`src/rtl/mux_bus_arbiter.sv`:
```
// Round-robin arbiter for two requesters sharing one registered output word.
// Grants are combinational; OUT/IR_CU/OUT_VALID/XFER_COUNT are registered.
module mux_bus_arbiter #(
  parameter int WIDTH   = 32,
  parameter int COUNT_W = 16
) (
  input  logic               CLK,
  input  logic               RST,
  input  logic               REQ1,
  input  logic [WIDTH-1:0]   IN1,
  output logic               GNT1,
  input  logic               REQ2,
  input  logic [WIDTH-1:0]   IN2,
  output logic               GNT2,
  output logic               IR_CU,
  output logic [WIDTH-1:0]   OUT,
  output logic               OUT_VALID,
  input  logic               OUT_READY,
  output logic [COUNT_W-1:0] XFER_COUNT
);

  typedef enum logic {EMPTY, FULL} state_t;

  typedef struct packed {
    logic             req;
    logic [WIDTH-1:0] data;
  } req_t;

  state_t state;
  logic   last;
  logic   slot_free;
  logic   xfer;
  req_t   rq1, rq2;

  assign rq1 = '{req: REQ1, data: IN1};
  assign rq2 = '{req: REQ2, data: IN2};

  assign OUT_VALID = (state == FULL);
  assign slot_free = !RST && ((state == EMPTY) || OUT_READY);
  assign xfer      = (state == FULL) && OUT_READY;

  // On a tie the side that did not win last time goes next; last=1 favours IN1.
  always_comb begin
    GNT1 = 1'b0;
    GNT2 = 1'b0;
    if (slot_free) begin
      GNT1 = rq1.req && (!rq2.req || last);
      GNT2 = rq2.req && (!rq1.req || !last);
    end
  end

  always_ff @(posedge CLK) begin
    if (RST) begin
      state      <= EMPTY;
      OUT        <= '0;
      IR_CU      <= 1'b0;
      last       <= 1'b1;
      XFER_COUNT <= '0;
    end else begin
      if (GNT1 || GNT2) begin
        OUT   <= GNT2 ? rq2.data : rq1.data;
        IR_CU <= GNT2;
        last  <= GNT2;
        state <= FULL;
      end else if (xfer) begin
        state <= EMPTY;
      end
      if (xfer) XFER_COUNT <= XFER_COUNT + 1'b1;
    end
  end

endmodule
```
`config.mk`:
```
export PLATFORM = ihp-sg13g2
export DESIGN_NAME = mux_bus_arbiter
export DESIGN_NICKNAME = d
export VERILOG_FILES = /design/src/rtl/mux_bus_arbiter.sv
export SDC_FILE = /design/constraint.sdc
export NUM_CORES = 1
export LEC_CHECK = 0
export BUFFER_PORTS_ARGS = -buffer_cell sg13g2_buf_2
export CAP_MARGIN = 20
export CORE_MARGIN = 22
export CORE_UTILIZATION = 50
export CTS_CLUSTER_DIAMETER = 200
export DETAILED_ROUTE_END_ITERATION = 16
export GPL_ROUTABILITY_DRIVEN = 0
export GPL_TIMING_DRIVEN = 0
export PLACE_DENSITY = 0.82
export SLEW_MARGIN = 20
export SYNTH_ARGS = -nofsm -noshare
export SYNTH_HDL_FRONTEND = slang
export SYNTH_SLANG_ARGS = --single-unit
export TNS_END_PERCENT = 100
```
`constraint.sdc`:
```
create_clock -name CLK -period 1.2 [get_ports CLK]
set_input_delay 0.06 -clock CLK [delete_from_list [all_inputs] [get_ports CLK]]
set_output_delay 0.06 -clock CLK [all_outputs]
set_load 0.02 [all_outputs]
```
# Word-level counts from Yosys, hierarchy flattened

Cells that the tools add are included.

Bits in registers: 51
Latch bits: 0
RAM bits: 0
ROM bits: 0
Bits of input ports: 69
Output and inout port bits: 52
Logic and storage cells: 25
Memories: 0

Add/sub/neg operators: 1
Multipliers: 0
Divide/modulo/power cells: 0
Order comparisons: 0
Equal/unequal tests: 0
Shifts and indexed selects: 0
Mux-type cells: 5
Bitwise logic cells: 1
Reductions and logical operators: 13

Operators by type and width:

| cell                    | count |
|---|---|
| $mux W32                | 1 |
| $add A16 B1 Y16 const B | 1 |
| $logic_and A1 B1 Y1     | 4 |
| $logic_not A1 Y1        | 4 |
| $logic_or A1 B1 Y1      | 4 |
| $mux W1                 | 4 |
| $reduce_bool A2 Y1      | 1 |
| $not A1 Y1              | 1 |

# Logic depth before layout (Yosys ltp)

Gate-level depths: netlist of run 1.

Depth in word-level cells: 6
Depth in mapped cells: 8

# Least setup slack after synthesis of run 1

OpenSTA, ideal clock, no wires.

Path kind: register to register
Start: reg XFER_COUNT[0]
End: reg XFER_COUNT[10]
Data arrival time: 0.936 ns
Setup slack: 0.141 ns
Cell stages (with the launch flop): 7
Path buffers: 2
Clock period less this slack: 1.059 ns
Cell sequence: dfrbpq_1 -> and4_1 -> buf_8 -> nand4_1 -> buf_4 -> or3_1 -> a21oi_1

Word-level cells in the longest chain between the ends: 1

RTL lines:

| element                  | line | source |
|---|---|---|
| start: declaration       | 19   | `output logic [COUNT_W-1:0] XFER_COUNT` |
| start signal: assignment | 68   | `if (xfer) XFER_COUNT <= XFER_COUNT + 1'b1;` |
| $add A16 B1 Y16          | 68   |  |

No other way between the ends.
A chain may end at the register's enable or synchronous reset.

# Final worst setup path of run 1

Start: reg last
End: reg OUT[26]

Word-level cells in the longest chain between the ends: 5
Elaborated cells between the ends (all ways): 9

RTL lines:

| element                                        | line   | source |
|---|---|---|
| start: declaration                             | 30     | `logic last;` |
| start signal: assignment                       | 57     | `last <= 1'b1;` |
| start signal: assignment                       | 63     | `last <= GNT2;` |
| $logic_not A1 Y1                               | 48     | `GNT2 = rq2.req && (!rq1.req \|\| !last);` |
| $logic_or A1 B1 Y1                             | 48     |  |
| $logic_and A1 B1 Y1                            | 48     |  |
| $mux W1                                        | 46     | `if (slot_free) begin` |
| $mux W32 or $logic_or A1 B1 Y1 (tied branches) | 61, 60 |  |
| end signal: assignment                         | 61     | `OUT <= GNT2 ? rq2.data : rq1.data;` |
| end: declaration                               | 16     | `output logic [WIDTH-1:0] OUT,` |

Parallel ways exist; a longest one is shown, timed or not.

==> run metrics, run 1 <==
CP max stage cell=dfrbpq_2; Cell Area, Synth=0.00504 mm²; Buffers & Inverters on Critical Path=3; synth-to-layout area growth=37.1%; RSZ-0062 raised after global routing=true; Max Freq=865 MHz; via count=2493; Worst-Margin Slew=0.205 ns; Required @ worst endpoint=1.31 ns; Die H=144 µm; multiplexer share of the synthesized area=11.9%; GRT Overall Usage=7.55%; crit-path max cell delay=0.20 ns; register area=0.00250 mm²; post-layout minimum cycle time=1.16 ns; Pins Over Slew Limit=0; post-synth top area cell=dfrbpq_1; hold_ws=0.0311 ns; post-synth top area share=49.6%; nets@finish=578; Pre-antenna DRT Iters=4; Mapped Cells=307; syn_area_per_cell=16.4 µm²; Clk Latency, worst-skew pair=0.23 ns; reg2reg setup slack=0.04 ns; first-pass GRT wire length=17.7 mm; Simple-Gate Fraction of Synth Area=8.89%; max-cap check violation count=0; Metal4 WL=137 µm; Core ar.=0.00986 mm²; Reg-to-Reg End=OUT[26]; WL final=11.7 mm; tapcell count=0; Crit path max-delay family=buffers and inverters; total leakage power=226 nW; PwrDens=526 mW/mm²; DIE AREA=0.0209 mm²; Final Power=3.64 mW; Iter 0 DRT Violations=108; TritonCTS Sinks=51; Worst Setup End Kind=flip-flop; CTS tree=done; ratio of cells with drive above 1 in the final layout=29.9%; synth top area cells=dfrbpq_1 50%, mux2_1 12%, a21oi_1 7.4%, inv_1 7.2%, o21ai_1 7.2%; crit path max fanout=8; Top FF cell, synth=dfrbpq_1; Most Frequent Cell on Critical Path=buf_8; root buffer cell=buf_4; CTS max path bufs=2; Initial Util=51.1%; most numerous cell in the Yosys netlist=inv_1; Cell Chain, Critical Path=nand2b_1 -> and4_1 -> buf_8 -> buf_8 -> buf_2 -> mux2_1 -> a21oi_1; antenna violations before repair=0; status=complete, no violations; setup_tns=0 ns; count of inserted antenna diode cells=0; final hold vios=0; peak supply drop=4.06 mV; Setup violations, final=0; fin crit share=96.4%; WL per Instance=22.8 µm; chip width=144 µm; Hold Path End=OUT[28]; H-Tree Depth=3; commonest cells in the netlist=67 x inv_1, 51 x dfrbpq_1, 41 x a21oi_1; max-fanout violation count=0; HP Start=IN2[28]; Worst Hold Class=in -> reg; XOR/XNOR Fraction of Synth Area=2.59%; GRT overflow=0; Vias/cell=4.87; DR DRC count=0; yosys warns=1; crit start category=flip-flop; R2R depth=7; vias in the first global route=2609; IO Pins=121; Fillers=494; register area share after synthesis=49.6%; # rows=26; clock slew at reported path FFs=0.05 ns; Metal2 WL=6.51 mm; largest net degree at the start of global routing=9; area of the multi-input gates=0.00192 mm²; Max Clock Skew=0.00346 ns; Setup CP Type=reg -> reg; Highest Signal Layer=Metal4; slew margin rel.=91.8%; complex-gate fraction of the synthesized area=14.6%; worst hold path cell count=3; Critical Path AT=1.26 ns; CTS buffer count=9; main combinational cell family by area after synthesis=compound AO/OA/AOI/OAI gates; Metal3 WL post-DR=5.02 mm; I/O Buffers=120; #FFs+latches synth=51; Yosys cell types=25; Post-DP HPWL=9.56 mm; Post-DRT Antenna Nets=0; RR Startpoint=last
==> registers in the layout, indices dropped and copies added (netlist names) <==
signal and cells:
IR_CU 1, XFER_COUNT 16, OUT_VALID 1, OUT 32, last 1
==> metrics by stage <==
step | worst slack (ns) | area (µm²) | util (%) | cells
6_report | 0.0437 | 6910 | 70.1 | 512
5_1_grt | -0.00501 | 6910 | 70.1 | 512
4_1_cts | -0.0555 | 6810 | 69.1 | 508
3_5_place_dp | -0.303 | 6600 | 67.0 | 492
3_3_place_gp | 0.154 | 6490 | 65.9 | 477
2_1_floorplan | 0.141 | 5410 | - | 357
==> logic make-up (layout without fill, tap and decap cells) <==
logic type,Yosys count,in the layout
buffers and inverters,87,242
AOI/OAI and AO/OA,81,81
DFF,51,51
and+or+nand+nor,45,45
muxes,33,33
xor gates and xnor gates,9,9
other,1,51
==> worst min-delay path: cells and delay by family <==
kind                   cells  cell delay [ns]
AOI/OAI and AO/OA          2             0.11
buffers and inverters      1             0.06
==> report_power, final <==
| part | switching, mW | internal [mW] | total (mW) |
|---|---|---|---|
| Sequential | 0.0309 | 2.41 | 2.44 |
| Combinational | 0.258 | 0.262 | 0.519 |
| Clock | 0.387 | 0.290 | 0.677 |
==> placed cells by master (no fill, tap or decap) <==
| master | instances |
|---|---|
| nor2b_1 | 1 |
| dfrbpq_1 | 49 |
| a21oi_1 | 40 |
| a21oi_2 | 1 |
| buf_1 | 23 |
| nand2_1 | 6 |
| tiehi | 51 |
| or2_1 | 1 |
| xnor2_1 | 3 |
| dfrbpq_2 | 2 |
| or3_1 | 6 |
| and4_1 | 3 |
| nand3_1 | 6 |
| and3_1 | 1 |
| mux2_1 | 33 |
| inv_1 | 71 |
| xor2_1 | 6 |
| nand4_1 | 6 |
| buf_4 | 15 |
| buf_2 | 122 |
| nand2b_1 | 1 |
| inv_2 | 1 |
| nor4_2 | 1 |
| nor2_1 | 11 |
| and2_1 | 1 |
| nand2b_2 | 1 |
| buf_8 | 10 |
| o21ai_1 | 40 |
==> how the worst max path moves through the flow <==
| stage | start | end | slack [ns] | cells after the start |
|---|---|---|---|---|
| 2_1_floorplan | XFER_COUNT[0] | XFER_COUNT[10] | 0.14 | 6 |
| 3_3_place_gp | OUT_VALID | XFER_COUNT[10] | 0.15 | 6 |
| 3_5_place_dp | RST | OUT[1] | -0.30 | 12 |
| 4_1_cts | last | GNT2 | -0.06 | 8 |
| 5_1_grt | last | OUT[26] | -0.005 | 7 |
| 6_report | last | OUT[26] | 0.04 | 7 |
==> metal layers <==
metal / track usage, % / up-vias
Metal1: - / 1394
Metal5: 0 / -
Metal3: 11.6 / 28
Metal4: 0 / 0
Metal2: 19.6 / 1071
==> layout make-up <==
cell class	count	area share [%]
Clock buffer	9	1.89
Multi-Input combinational cell	168	27.8
Tie cell	51	5.36
Timing Repair Buffer	142	19.2
Buffer	19	3.86
Clock inverter	5	0.394
Inverter	67	5.30
Sequential cell	51	36.2
==> what timing repair did <==
action,4_1_cts,5_1_grt
cloned,0,0
pin swaps,1,2
resized for setup,10,10
setup endpoints to repair,27,19
setup buffers,3,4
hold buffers,0,0
(Power assumes the default switching activity.)
==> inputs of run 2 (changes only) <==
--- a/config.mk
+++ b/config.mk
@@ -7,13 +7,15 @@
 export LEC_CHECK = 0
 export BUFFER_PORTS_ARGS = -buffer_cell sg13g2_buf_2
 export CAP_MARGIN = 20
+export CELL_PAD_IN_SITES_DETAIL_PLACEMENT = 0
+export CELL_PAD_IN_SITES_GLOBAL_PLACEMENT = 2
 export CORE_MARGIN = 22
-export CORE_UTILIZATION = 50
+export CORE_UTILIZATION = 31
 export CTS_CLUSTER_DIAMETER = 200
 export DETAILED_ROUTE_END_ITERATION = 16
 export GPL_ROUTABILITY_DRIVEN = 0
 export GPL_TIMING_DRIVEN = 0
-export PLACE_DENSITY = 0.82
+export PLACE_DENSITY = 0.81
 export SLEW_MARGIN = 20
 export SYNTH_ARGS = -nofsm -noshare
 export SYNTH_HDL_FRONTEND = slang
==> run 2 against run 1 <==
Net effect:
- critical path type unchanged
- highest routed layer unchanged
- largest cell class unchanged
- cell area is 1.7% higher
- hold slack worse by 0.0060 ns
- die area is 41% higher
- critical path depth is the same
- worst setup slack gained 0.018 ns
- largest power group unchanged
- utilization is 26 points lower
- count of clock-buffer cells in the layout stayed put
- via count fell by 2.2%
==> run metrics, run 2 (same netlist as run 1, synthesis figures left out) <==
status=complete, no violations; slew margin rel.=91.5% (-0.28 points); Final Power=3.67 mW (+0.95%); max FFs per register=32 (unchanged); Die H=172 µm (+19%); largest registers=OUT (32), XFER_COUNT (16); Worst Hold Class=in -> reg; Setup violations, final=0 (unchanged); placed cells=492 (unchanged); Iter 0 DRT Violations=101 (-6.5%); Post-DRT Antenna Nets=0 (unchanged); CTS buffer count=9 (unchanged); via count=2439 (-2.2%); # rows=33 (+27%); WL per Instance=24.3 µm (+6.7%); Biggest register=OUT; Fillers=1024 (+110%); I/O Buffers=120 (unchanged); post-layout minimum cycle time=1.14 ns (-0.0181 ns); Required @ worst endpoint=1.31 ns (about the same); final hold vios=0 (unchanged); Worst Setup End Kind=flip-flop; count of inserted antenna diode cells=0 (unchanged); Max Clock Skew=0.00411 ns (+0.000646 ns); most common cell after layout, fill and taps aside=buf_2; design area=0.00703 mm² (+1.7%); DIE AREA=0.0294 mm² (+41%); Final Non-Filler Cells=513 (+0.20%); Initial Util=31.8% (-19 points); crit path max fanout=8 (unchanged); max-fanout violation count=0 (unchanged); synth-to-layout area growth=39.4%; vias in the first global route=2773 (+6.3%); Setup CP Type=reg -> reg; Vias/cell=4.75 (-2.4%); nets@finish=579 (+0.17%); CTS max path bufs=2 (unchanged); register area=0.00250 mm² (unchanged); ratio of cells with drive above 1 in the final layout=30.2% (+0.33 points); antenna violations before repair=0 (unchanged); root buffer cell=buf_4; tapcell count=0 (unchanged); Core ar.=0.0159 mm² (+61%); clock slew at reported path FFs=0.05 ns (about the same); total leakage power=580 nW (+160%); Pins Over Slew Limit=0 (unchanged); GRT overflow=0 (unchanged); Clk Latency, worst-skew pair=0.24 ns (about the same); area of the multi-input gates=0.00192 mm² (unchanged); Max Freq=879 MHz (+1.6%); fin crit share=94.8% (-1.5 points); Pre-antenna DRT Iters=4 (unchanged); DR DRC count=0 (unchanged); GRT Overall Usage=5.87% (-1.7 points); Critical Path AT=1.25 ns (about the same); max-cap check violation count=0 (unchanged); Worst-Margin Slew=0.212 ns (+0.00702 ns); DP Area=0.00660 mm² (unchanged); reg2reg setup slack=0.06 ns (+0.02 ns); IO Pins=121 (unchanged); Post-DP HPWL=10.2 mm (+6.6%); TritonCTS Sinks=51 (unchanged); WL final=12.5 mm (+6.9%); first-pass GRT wire length=18.7 mm (+5.4%); final core utilization=44.3% (-26 points); setup_tns=0 ns (unchanged); crit start category=flip-flop; leading cell types in the layout, fill and taps excluded=123 x buf_2, 71 x inv_1, 51 x tiehi; peak supply drop=6.17 mV (+52%); PwrDens=522 mW/mm² (-0.77%); largest net degree at the start of global routing=9 (unchanged); RSZ-0062 raised after global routing=true; H-Tree Depth=3 (unchanged); chip width=172 µm (+19%); CTS tree=done
## run 2: worst max-delay path: stages, from the launching register on
cell	delay (ns)
dfrbpq_2	0.21
nand2b_1	0.07
and4_1	0.18
buf_8	0.10
buf_8	0.08
buf_4	0.12
mux2_1	0.18
a21oi_1	0.08
## run 2: cell type report
class                   instances  area share (%)
repair buffers                142            19.8
clock buffers                   9            1.86
flip-flops and latches         51            35.6
inverters                      67            5.37
tie cells                      51            5.26
clock inverters                 5           0.387
plain buffers                  20            4.44
multi-input cells             168            27.3
## run 2: report_power, final
part           total [mW]  internal, mW  switching (mW)
Combinational       0.533         0.275           0.258
Sequential           2.44          2.41          0.0300
Clock               0.700         0.290           0.410
## run 2: repair_timing
item,in CTS,in global routing
pin swaps,0,2
setup buffers,3,2
hold endpoints to repair,0,2
hold buffers,0,2
setup endpoints to repair,27,29
gates resized for setup,14,17
## run 2: final timing paths
check / cells after the start / end / startpoint
setup reg to reg: 7 / OUT[30] / last
setup / recovery: 7 / OUT[30] / last
hold reg to reg: 2 / IR_CU / IR_CU
hold / removal: 3 / OUT[19] / IN2[19]
## run 2: routing by layer
| layer | track usage (%) | wire (µm) | share of wire (%) |
|---|---|---|---|
| Metal3 | 9.77 | 5960 | 48 |
| Metal4 | 0 | 28 | 0.22 |
| Metal2 | 14.2 | 6490 | 52 |
| Metal5 | 0 | 0 | 0 |
## run 2: per-stage QoR
stage | hold WS (ns) | setup WS, ns
2_1_floorplan | 0.194 | 0.141
3_3_place_gp | 0.268 | 0.102
3_5_place_dp | 0.273 | -0.349
4_1_cts | 0.00624 | -0.0475
5_1_grt | 0.000368 | -0.0185
6_report | 0.0251 | 0.0619
==> inputs of run 3 (changes only) <==
--- a/config.mk
+++ b/config.mk
@@ -15,7 +15,7 @@
 export DETAILED_ROUTE_END_ITERATION = 16
 export GPL_ROUTABILITY_DRIVEN = 0
 export GPL_TIMING_DRIVEN = 0
-export PLACE_DENSITY = 0.81
+export PLACE_DENSITY = 0.91
 export SLEW_MARGIN = 20
 export SYNTH_ARGS = -nofsm -noshare
 export SYNTH_HDL_FRONTEND = slang
==> run 3 against run 2 <==
Net effect:
- cell count fell by 0.58%
- critical endpoint is now OUT[19]
- maximum frequency rose by 0.83%
- die area did not move
- sequential cell count did not move
- non-clock buffer count fell by 3
- hold slack got worse by 0.0016 ns
- highest routed layer unchanged
- sequential power barely moved
- cell area fell by 0.57%
==> run metrics, run 3 (same netlist as run 1, synthesis figures left out) <==
largest net degree at the start of global routing=9 (unchanged); vias in the first global route=2592 (-6.5%); Most Frequent Cell on Critical Path=buf_8; Max Freq=886 MHz (+0.83%); final hold vios=0 (unchanged); slew margin rel.=90.7% (-0.87 points); PwrDens=524 mW/mm² (+0.33%); largest registers=OUT (32), XFER_COUNT (16); WL per Instance=24.4 µm (+0.48%); status=complete, no violations; Fillers=1009 (-1.5%); antenna violations before repair=0 (unchanged); I/O Buffers=120 (unchanged); CTS tree=done; reg2reg setup slack=0.07 ns (about the same); Clk Latency, worst-skew pair=0.23 ns (about the same); most common cell after layout, fill and taps aside=buf_2; final core utilization=44.1% (-0.25 points); Setup CP Type=reg -> reg; RR Startpoint=last; Post-DRT Antenna Nets=0 (unchanged); Worst Hold Class=in -> reg; Vias/cell=4.76 (about the same); via count=2427 (-0.49%); Iter 0 DRT Violations=89 (-12%); first-pass GRT wire length=18.1 mm (-2.9%); DR DRC count=0 (unchanged); Critical Path Sink=OUT[19]; tapcell count=0 (unchanged); fin crit share=94.1% (-0.78 points); root buffer cell=buf_4; chip width=172 µm (unchanged); crit start category=flip-flop; post-layout minimum cycle time=1.13 ns (-0.00940 ns); Pins Over Slew Limit=0 (unchanged); Setup violations, final=0 (unchanged); CP max stage cell=dfrbpq_2; Worst Setup SP=last; Max Clock Skew=0.00513 ns (+0.00102 ns); # rows=33 (unchanged); total leakage power=587 nW (+1.2%); H-Tree Depth=3 (unchanged); Final Non-Filler Cells=510 (-0.58%); ratio of cells with drive above 1 in the final layout=30.4% (+0.18 points); leading cell types in the layout, fill and taps excluded=122 x buf_2, 71 x inv_1, 51 x tiehi; GRT Overall Usage=5.70% (-0.16 points); R2R depth=7 (unchanged); DIE AREA=0.0294 mm² (unchanged); Worst Setup End Kind=flip-flop; CTS max path bufs=2 (unchanged); max-fanout violation count=0 (unchanged); hold buffers post-CTS=0 (unchanged); synth-to-layout area growth=38.6%; TritonCTS Sinks=51 (unchanged); Biggest register=OUT; peak supply drop=12.4 mV (+100%); Initial Util=31.8% (unchanged); Worst-Margin Slew=0.234 ns (+0.0218 ns); hold_ws=0.0234 ns (-0.00165 ns); Cell Chain, Critical Path=nand2b_1 -> and4_1 -> buf_8 -> buf_8 -> buf_4 -> mux2_1 -> a21oi_1; placed cells=492 (unchanged); max FFs per register=32 (unchanged); RSZ-0062 raised after global routing=true; IO Pins=121 (unchanged); crit-path max cell delay=0.21 ns (about the same); clock slew at reported path FFs=0.05 ns (about the same); Reg-to-Reg End=OUT[19]; Core ar.=0.0159 mm² (unchanged); CTS buffer count=9 (unchanged); Die H=172 µm (unchanged); GRT overflow=0 (unchanged); WL final=12.5 mm (-0.11%); Post-DP HPWL=10.2 mm (about the same); Pre-antenna DRT Iters=4 (unchanged); count of inserted antenna diode cells=0 (unchanged); Required @ worst endpoint=1.31 ns (about the same); crit path max fanout=8 (unchanged); nets@finish=576 (-0.52%); max-cap check violation count=0 (unchanged); Critical Path AT=1.24 ns (about the same)
[run 3: cell count changes in the layout (fill, tap and decap cells not counted), sizes merged]
cell,previous run,this run
buf,169,168
dlygate4sd3,2,0
[run 3: power breakdown]
part           total, mW  switching (mW)  internal (mW)
logic              0.531           0.259          0.271
registers           2.44          0.0319           2.41
clock network      0.691           0.400          0.290
[run 3: layout make-up]
type	instances	area (µm²)	area share, %
Timing Repair Buffer	140	1380	19.7
Multi-Input combinational cell	168	1920	27.4
Clock buffer	9	131	1.87
Buffer	19	288	4.13
Tie cell	51	370	5.29
Sequential cell	51	2500	35.8
Clock inverter	5	27.2	0.389
Inverter	67	377	5.40
[run 3: critical path: cells and delay by family (launching register included)]
| kind | cells | cell delay, ns |
|---|---|---|
| flip-flops | 1 | 0.21 |
| AND/OR/NAND/NOR | 2 | 0.24 |
| multiplexers | 1 | 0.17 |
| buffers and inverters | 3 | 0.29 |
| AO/OA/AOI/OAI | 1 | 0.08 |
[run 3: per-layer routing]
layer | wire length (µm) | up-vias | share of wire (%) | GRT usage (%)
Metal5 | 0 | - | 0 | 0
Metal4 | 45 | 0 | 0.36 | 0
Metal3 | 5770 | 11 | 46 | 9.45
Metal2 | 6650 | 1026 | 53 | 13.9
Metal1 | - | 1390 | - | -
[run 3: per-stage QoR]
step	power [mW]	setup slack, ns	setup TNS (ns)	cell area, µm²
after floorplan	2.75	0.141	0	5410
after global placement	2.95	0.116	0	6490
after detailed placement	2.97	-0.387	-8.90	6600
after CTS	3.68	-0.0646	-0.0646	6790
after global routing	3.83	-0.0165	-0.0165	6990
final	3.66	0.0713	0	6990
[run 3: worst min path at each step]
stage,end,from,depth (start not counted),slack [ns]
floorplan,OUT_VALID,REQ1,2,0.19
global placement,OUT[28],IN2[28],3,0.27
detailed placement,OUT[1],IN2[1],3,0.27
CTS,OUT[1],IN2[1],3,0.003
global route,OUT[1],IN2[1],3,0.0004
finish,OUT[1],IN2[1],3,0.02
[run 3: timing repair]
item / 4_1_cts / 5_1_grt
resized for setup: 9 / 21
setup buffers: 2 / 3
pin swaps: 1 / 3
setup endpoints to repair: 27 / 31
